==> config.mk <==
export PLATFORM = ihp-sg13g2
export DESIGN_NAME = log_ram_reader_flat
export DESIGN_NICKNAME = d
export VERILOG_FILES = /design/src/rtl/log_ram_reader_if.sv /design/src/rtl/log_ram_reader.sv /design/src/flat_wrapper.sv
export SDC_FILE = /design/constraint.sdc
export NUM_CORES = 1
export LEC_CHECK = 0
export BUFFER_PORTS_ARGS = -buffer_cell sg13g2_buf_2
export CORE_AREA = 22 22 85 88
export CTS_BUF_LIST = sg13g2_buf_8
export DETAILED_ROUTE_END_ITERATION = 6
export DIE_AREA = 0 0 107 110
export GPL_TIMING_DRIVEN = 0
export PLACE_DENSITY = 0.54
export SLEW_MARGIN = 20
export SYNTH_ARGS = -nofsm -noshare
export SYNTH_HDL_FRONTEND = slang
export SYNTH_SLANG_ARGS = --single-unit
==> constraint.sdc <==
create_clock -name clock -period 1.95 [get_ports clock]
set_input_delay 0.39 -clock clock [delete_from_list [all_inputs] [get_ports clock]]
set_output_delay 0.39 -clock clock [all_outputs]
set_load 0.02 [all_outputs]
==> src/rtl/log_ram_reader_if.sv <==
// Handshake bundle between log_ram_reader, the log RAM read port and the word consumer.
// The master modport is the reader; the slave modport is the RAM/consumer/control side.
interface log_ram_reader_if #(
   parameter int NB_DATA = 8,
   parameter int NB_ADDR = 4
);
   logic               i_ram_full;
   logic               i_start;
   logic               o_ram_rd_en;
   logic [NB_ADDR-1:0] o_ram_rd_addr;
   logic [NB_DATA-1:0] i_ram_rd_data;
   logic [NB_DATA-1:0] o_data;
   logic               o_valid;
   logic               i_ready;
   logic               o_busy;
   logic               o_done;
   logic               o_clear_log;

   modport master (
      input  i_ram_full, i_start, i_ram_rd_data, i_ready,
      output o_ram_rd_en, o_ram_rd_addr, o_data, o_valid, o_busy, o_done, o_clear_log
   );

   modport slave (
      output i_ram_full, i_start, i_ram_rd_data, i_ready,
      input  o_ram_rd_en, o_ram_rd_addr, o_data, o_valid, o_busy, o_done, o_clear_log
   );
endinterface

==> src/rtl/log_ram_reader.sv <==
// Drains a full log RAM word by word onto a valid/ready stream, then re-arms the log writer.
// Optional running checksum of delivered words when LOG_RAM_READER_CHECKSUM_EN is defined.
module log_ram_reader #(
   parameter int NB_DATA = 8,
   parameter int NB_ADDR = 4
) (
   input  logic               clock,
   input  logic               i_reset,
   log_ram_reader_if.master   bus
`ifdef LOG_RAM_READER_CHECKSUM_EN
   ,
   output logic [NB_DATA-1:0] o_checksum
`endif
);

   localparam logic [NB_ADDR-1:0] LAST_ADDR = '1;

   typedef enum logic [2:0] {
      IDLE,
      FETCH,
      WAIT_DATA,
      HOLD,
      DONE
   } state_t;

   state_t             state;
   state_t             state_nxt;
   logic [NB_ADDR-1:0] addr;
   logic [NB_DATA-1:0] data_q;
   logic               launch;
   logic               xfer;

   // A readout only starts from IDLE with a full RAM; start requests anywhere else are dropped.
   assign launch = (state == IDLE) && bus.i_start && bus.i_ram_full;
   assign xfer   = (state == HOLD) && bus.i_ready;

   always_ff @(posedge clock or negedge i_reset) begin
      if (!i_reset) begin
         state <= IDLE;
      end else begin
         state <= state_nxt;
      end
   end

   always_comb begin
      state_nxt = state;
      case (state)
         IDLE:      if (launch) state_nxt = FETCH;
         FETCH:     state_nxt = WAIT_DATA;
         WAIT_DATA: state_nxt = HOLD;
         HOLD: begin
            if (xfer) begin
               state_nxt = (addr == LAST_ADDR) ? DONE : FETCH;
            end
         end
         DONE:      state_nxt = IDLE;
         default:   state_nxt = IDLE;
      endcase
   end

   // Address stays on the last word after the final transfer rather than wrapping.
   always_ff @(posedge clock or negedge i_reset) begin
      if (!i_reset) begin
         addr <= '0;
      end else if (launch) begin
         addr <= '0;
      end else if (xfer && (addr != LAST_ADDR)) begin
         addr <= addr + NB_ADDR'(1);
      end
   end

   // RAM returns data one cycle after the strobe, which is the WAIT_DATA cycle.
   always_ff @(posedge clock or negedge i_reset) begin
      if (!i_reset) begin
         data_q <= '0;
      end else if (state == WAIT_DATA) begin
         data_q <= bus.i_ram_rd_data;
      end
   end

   assign bus.o_ram_rd_en   = (state == FETCH);
   assign bus.o_ram_rd_addr = addr;
   assign bus.o_data        = data_q;
   assign bus.o_valid       = (state == HOLD);
   assign bus.o_busy        = (state != IDLE);
   assign bus.o_done        = (state == DONE);
   assign bus.o_clear_log   = (state == DONE);

`ifdef LOG_RAM_READER_CHECKSUM_EN
   logic [NB_DATA-1:0] checksum_q;

   function automatic logic [NB_DATA-1:0] wrap_add(input logic [NB_DATA-1:0] a,
                                                   input logic [NB_DATA-1:0] b);
      return a + b;
   endfunction

   // Cleared when a readout launches, so the value holds from DONE until the next start.
   always_ff @(posedge clock or negedge i_reset) begin
      if (!i_reset) begin
         checksum_q <= '0;
      end else if (launch) begin
         checksum_q <= '0;
      end else if (xfer) begin
         checksum_q <= wrap_add(checksum_q, data_q);
      end
   end

   assign o_checksum = checksum_q;
`endif

endmodule

==> src/flat_wrapper.sv <==
// flat-port wrapper written by rule: the top's interface ports become plain ports
module log_ram_reader_flat 
#(
   parameter int NB_DATA = 8,
   parameter int NB_ADDR = 4
)
  (clock, i_reset, bus_i_ram_full, bus_i_start, bus_i_ram_rd_data, bus_i_ready, bus_o_ram_rd_en, bus_o_ram_rd_addr, bus_o_data, bus_o_valid, bus_o_busy, bus_o_done, bus_o_clear_log);
  log_ram_reader_if #(.NB_DATA(NB_DATA), .NB_ADDR(NB_ADDR)) bus_i ();
  input  logic clock;
  input  logic i_reset;
  input wire logic [$bits(bus_i.i_ram_full)-1:0] bus_i_ram_full;
  input wire logic [$bits(bus_i.i_start)-1:0] bus_i_start;
  input wire logic [$bits(bus_i.i_ram_rd_data)-1:0] bus_i_ram_rd_data;
  input wire logic [$bits(bus_i.i_ready)-1:0] bus_i_ready;
  output wire logic [$bits(bus_i.o_ram_rd_en)-1:0] bus_o_ram_rd_en;
  output wire logic [$bits(bus_i.o_ram_rd_addr)-1:0] bus_o_ram_rd_addr;
  output wire logic [$bits(bus_i.o_data)-1:0] bus_o_data;
  output wire logic [$bits(bus_i.o_valid)-1:0] bus_o_valid;
  output wire logic [$bits(bus_i.o_busy)-1:0] bus_o_busy;
  output wire logic [$bits(bus_i.o_done)-1:0] bus_o_done;
  output wire logic [$bits(bus_i.o_clear_log)-1:0] bus_o_clear_log;
  assign bus_i.i_ram_full = bus_i_ram_full;
  assign bus_i.i_start = bus_i_start;
  assign bus_i.i_ram_rd_data = bus_i_ram_rd_data;
  assign bus_i.i_ready = bus_i_ready;
  assign bus_o_ram_rd_en = bus_i.o_ram_rd_en;
  assign bus_o_ram_rd_addr = bus_i.o_ram_rd_addr;
  assign bus_o_data = bus_i.o_data;
  assign bus_o_valid = bus_i.o_valid;
  assign bus_o_busy = bus_i.o_busy;
  assign bus_o_done = bus_i.o_done;
  assign bus_o_clear_log = bus_i.o_clear_log;
  log_ram_reader #(.NB_DATA(NB_DATA), .NB_ADDR(NB_ADDR)) u_core (.clock(clock), .i_reset(i_reset), .bus(bus_i));
endmodule
==> impl_metrics.toml, run 1 <==
[outcome]
run_status = "complete, no violations"

[power_and_ir_drop]
sw_frac_of_total_pct = 28.2
power_frac_seq_pct = 47.5
p_int_mw = 1.05
p_switching_mw = 0.411
power_mw = 1.46
pwr-share-comb_pct = 33.4
ir_drop_mv = 9.08
p_leak_nw = 153
clock_power_share_pct = 19.1
power_density_nw_per_um2 = 860

[sta]
period_share_pct = 65.1
worst_pin_slew_ps = 243
finalCriticalPeriod_ps = 1270
drv_slew = 0
finalSetupTns_ps = 0
drv_fanout = 0
finClkSkew_ps = 1.37
rsz0062_at_grt = "false"
maxClockFrequency_mhz = 787
relSlewSlack_pct = 90.3
hold_violations = 0
setup_viol = 0

[yosys]
yosys_warnings = 1
synth_nets = 79
synth_seq_cells = 15
ys_seq_area_share_pct = 57.1
syn-cell-area_sq_um = 1290
syn_inst = 66
avgSynthCellArea_sq_um = 19.5
synth.distinct_cells = 20

[drt]
drtPass1Iterations = 3
wl_per_cell_um = 26.7
viasPerCell = 5.57
num_vias = 579
drc = 0
wl_metal4_um = 0
drt_wl_total_mm = 2.77
route.metal3.wl_mm = 1.27
ant_nets = 0
drt_iter0_markers = 23
drt-metal2-wl_mm = 1.51

[clock_network]
tritoncts = "built"
cts_hold_buffers = 0
cts_made_buffers = 5
cts_max_path_buffers = 2
cts_root_buffer = "buf_8"
insertion_delay_ps = 140
cts_sinks = 15
cts_max_level = 2
post-cts-setup-buffer-count = 0
clk_pin_slew_worst_paths_ps = 20
cts_resized = 0

[final_layout]
fin_util_pct = 41.9
area_growth_syn_to_layout_pct = 31.7
num-nets-final = 118
antenna_cells = 0
drive_above_1_share_pct = 34.6

[floorplanning]
fp.dieArea_sq_um = 11800
io_pins = 30
taps = 0
coreArea_sq_um = 4040
die_y_um = 110
rows = 17
die_w_um = 107
start_util_pct = 31.8

[grt]
grt_use_total_pct = 3.44
antenna_found_initial = 0
grt_pass1_vias = 589
grt_max_degree = 9
grt_overflow = 0
grt_pass1_wl_mm = 4.15

[critical_path]
arrival_ps = 880
start_kind = "register"
cp_max_fo = 8
end_kind = "output port"
crit_required_ps = 1560
critPathKind = "register to output port"

[placed_design]
port_buffers = 29
gp_congestion = 0.494
dp.final_hpwl_mm = 2.17

[run]
drv_cap = 0

[hold_path]
holdCritPathClass = "register to register"
## final cells by class
| cell class | count | area, sq um |
|---|---|---|
| flip-flops and latches | 15 | 735 |
| plain buffers | 3 | 30.8 |
| inverters | 8 | 43.5 |
| repair buffers | 32 | 285 |
| clock inverters | 1 | 5.44 |
| multi-input cells | 40 | 477 |
| fillers | 272 | 2350 |
| clock buffers | 5 | 118 |
## per-layer routing
metal	vias up	GRT usage (%)	share of wire, %
Metal3	0	5.41	46
Metal4	0	0	0
Metal5	-	0	0
Metal1	320	-	-
Metal2	259	8.70	54
## sequential cells by signal, summed over array words and instances (netlist names)
| signal | flops |
|---|---|
| u_core.bus.o_ram_rd_addr | 4 |
| u_core.bus.o_data | 8 |
| u_core.state | 3 |
## per-stage QoR
stage	worst slack, ps	std cells	hold WS [ps]	area [sq um]
global placement	959	95	308	1550
global route	620	104	330	1690
floorplan	983	66	281	1290
CTS	673	104	319	1690
detailed placement	826	98	309	1570
finish	680	104	316	1690
## power by group through the flow
stage                     combinational (mW)  clock [mW]  sequential, mW
after global routing                   0.531       0.297           0.707
final                                  0.487       0.278           0.692
after floorplan                        0.253           0           0.746
after CTS                              0.500       0.286           0.693
after global placement                 0.482           0           0.693
after detailed placement               0.493           0           0.696
## placed cells by master, fill, tap and decap left out, drive strengths merged
master  synthesis  layout
o21ai           4       4
and2            2       2
nor2b           1       1
mux2            8       8
nand2           2       2
or3             1       1
nand3b          2       2
nor3            4       4
nand3           3       3
nor2            2       2
a221oi          1       1
and3            5       5
inv             8       9
nand4           2       2
buf             3      40
dfrbpq         15      15
or4             2       2
a21oi           1       1
## synth_stat cells
master	n	area share, %
or3_1	1	0.99
inv_1	8	3.4
nand3b_1	2	2.0
nor3_1	4	2.8
nand2_1	2	1.1
nand4_1	2	1.7
nor2b_1	1	0.71
nor2_1	2	1.1
or4_1	2	2.3
and2_1	2	1.4
a21oi_1	1	0.71
a221oi_1	1	1.1
buf_2	1	0.71
o21ai_1	4	2.8
buf_4	1	1.1
mux2_1	8	11
dfrbpq_1	15	57
and3_1	5	4.9
buf_1	1	0.56
nand3_1	3	2.1
## worst max-delay path, cell delays in order, from the launching register on
cell and delay, ps:
dfrbpq_1 240, nand3b_1 110, buf_4 90, buf_1 150, inv_1 60, buf_2 100
## logic make-up after synthesis
family	Yosys count	synth area share, %
simple gates	26	21.2
flops	15	57.1
buf+inv	11	5.78
compound gates	6	4.65
mux	8	11.3
## path summary, 6_finish.rpt
path	from	to	slack [ps]	cells after the start
worst max-delay path	u_core.state[2]$_DFFE_PN0P_	bus_o_valid	680	5
min in group asynchronous	i_reset	u_core.bus.o_ram_rd_addr[2]$_DFFE_PN0P_	640	2
max in group asynchronous	i_reset	u_core.bus.o_data[1]$_DFFE_PN0P_	1230	2
worst min register to register	u_core.bus.o_data[2]$_DFFE_PN0P_	u_core.bus.o_data[2]$_DFFE_PN0P_	320	1
worst max register to register	u_core.state[1]$_DFFE_PN0P_	u_core.bus.o_ram_rd_addr[1]$_DFFE_PN0P_	950	5
worst min-delay path	u_core.bus.o_data[2]$_DFFE_PN0P_	u_core.bus.o_data[2]$_DFFE_PN0P_	320	1
Note: power is estimated with default switching activity, not from simulation.
==> run 2, diff against run 1 <==
--- a/config.mk
+++ b/config.mk
@@ -11,7 +11,7 @@
 export DETAILED_ROUTE_END_ITERATION = 6
 export DIE_AREA = 0 0 107 110
 export GPL_TIMING_DRIVEN = 0
-export PLACE_DENSITY = 0.54
+export PLACE_DENSITY = 0.56
 export SLEW_MARGIN = 20
 export SYNTH_ARGS = -nofsm -noshare
 export SYNTH_HDL_FRONTEND = slang
==> constraint.sdc (replaced) <==
create_clock -name clock -period 1.1 [get_ports clock]
set_input_delay 0.22 -clock clock [delete_from_list [all_inputs] [get_ports clock]]
set_output_delay 0.22 -clock clock [all_outputs]
set_load 0.02 [all_outputs]
==> run 2 against run 1 <==
Effect of this change: hold slack got worse by 38 ps; cell area increased by 0.43%; cell count unchanged; clock power increased by 77%; clock skew barely moved; register-to-register slack lost 770 ps; critical path type unchanged; largest power group unchanged.
==> impl_metrics.toml, run 2 (same netlist as run 1, synthesis figures left out) <==
[placed_design]
placed_cell_area_sq_um = 1570
dp.final_hpwl_mm = 2.15
gp_congestion = 0.498
port_buffers = 29

[critical_path]
critPathKind = "register to output port"
path_delay_family = "buffers and inverters"
worst_path_most_repeated_cell = "buf_2"
r2r_slack_ps = 180
crit_required_ps = 880
arrival_ps = 790
start_kind = "register"
cp_max_fo = 8
path_cells = "nand3b_1, buf_4, buf_2, inv_1, buf_2"
cp_num_buf_inv = 4
crit_path_max_incr_delay_ps = 220
slowest_stage = "dfrbpq_2"
end_kind = "output port"

[clock_network]
cts_root_buffer = "buf_8"
cts_hold_buffers = 0
insertion_delay_ps = 140
post-cts-setup-buffer-count = 0
cts_sinks = 15
tritoncts = "built"
clk_pin_slew_worst_paths_ps = 20
cts_made_buffers = 5
cts_max_path_buffers = 2
cts_max_level = 2

[sta]
worst_pin_slew_ps = 243
drv_fanout = 0
finalSetupTns_ps = 0
period_share_pct = 91.8
setup_viol = 0
drv_slew = 0
relSlewSlack_pct = 90.3
finClkSkew_ps = 1.40
hold_ws_ps = 278
rsz0062_at_grt = "false"
hold_violations = 0
maxClockFrequency_mhz = 990
finalCriticalPeriod_ps = 1010

[floorplanning]
die_w_um = 107
start_util_pct = 31.8
taps = 0
io_pins = 30
rows = 17
die_y_um = 110
fp.dieArea_sq_um = 11800
coreArea_sq_um = 4040

[power_and_ir_drop]
p_leak_nw = 155
ir_drop_mv = 8.13
power_density_nw_per_um2 = 1530

[drt]
wl_per_cell_um = 26.7
drc = 0
drt_iter0_markers = 29
ant_nets = 0
drt_wl_total_mm = 2.78
drtPass1Iterations = 2
viasPerCell = 5.70
num_vias = 593

[grt]
antenna_found_initial = 0
top_usage_layer = "Metal2"
grt_max_degree = 9
grt_pass1_wl_mm = 4.33
grt_use_metal2_pct = 8.13
grt_use_total_pct = 3.53
use_metal3_pct = 6.18
metal4_usage_pct = 0
grt_overflow = 0
grt_pass1_vias = 674

[final_layout]
area_growth_syn_to_layout_pct = 32.3
fillers = 258
drive_above_1_share_pct = 38.5
final_cell_mix = "buf_2, dfrbpq_1, inv_1, mux2_1"
largest_register_ffs = 8
layout_commonest_cell = "buf_2"
final_cell_area_sq_um = 1700
antenna_cells = 0
fin_util_pct = 42.1
num-nets-final = 118

[run]
drv_cap = 0

[hold_path]
holdCritPathClass = "input port to register"

[outcome]
run_status = "complete, no violations"
run 2: metal layers:
metal   routed length (um)  vias to the layer above  share of wire (%)
Metal1                   -                      317                  -
Metal2                1370                      273                 49
Metal3                1400                        3                 50
Metal4                   6                        0               0.22
Metal5                   0                        -                  0
run 2: cell type report:
type | count | area, sq um | area share [%]
sequential | 15 | 740 | 43.5
multi-input combinational | 40 | 477 | 28.0
timing repair buffer | 32 | 287 | 16.8
clock buffer | 5 | 118 | 6.93
inverter | 8 | 43.5 | 2.56
buffer | 3 | 30.8 | 1.81
clock inverter | 1 | 5.44 | 0.320
run 2: final timing paths:
path / to / start / depth (start not counted)
max reg2reg: u_core.bus.o_ram_rd_addr[1]$_DFFE_PN0P_ / u_core.state[1]$_DFFE_PN0P_ / 5
max in group asynchronous: u_core.state[1]$_DFFE_PN0P_ / i_reset / 2
min in group asynchronous: u_core.state[2]$_DFFE_PN0P_ / i_reset / 2
min reg2reg: u_core.state[0]$_DFFE_PN0P_ / u_core.state[2]$_DFFE_PN0P_ / 1
max: bus_o_valid / u_core.state[1]$_DFFE_PN0P_ / 5
min: u_core.bus.o_data[1]$_DFFE_PN0P_ / bus_i_ram_rd_data[1] / 2
run 2: power by group:
group          switching, mW  internal (mW)
logic                  0.440          0.435
clock network          0.156          0.336
registers              0.141           1.10
total                  0.737           1.87
run 2: worst register-to-register path, stage delays in order (launching register included):
cell	delay (ps)
dfrbpq_2	220
nand3b_1	100
buf_4	90
buf_2	110
or3_1	140
a221oi_1	130
run 2: timing repair:
item	CTS	global route
gates cloned	0	0
setup endpoints to repair	1	1
resized for setup	1	3
run 2: per-stage QoR:
| stage | setup WS (ps) | std cells | power (mW) |
|---|---|---|---|
| after floorplan | 302 | 66 | 1.77 |
| after global placement | 240 | 95 | 2.09 |
| after detailed placement | 90.7 | 98 | 2.12 |
| after CTS | 35.8 | 104 | 2.63 |
| after global routing | 2.37 | 104 | 2.75 |
| final | 90.0 | 104 | 2.60 |
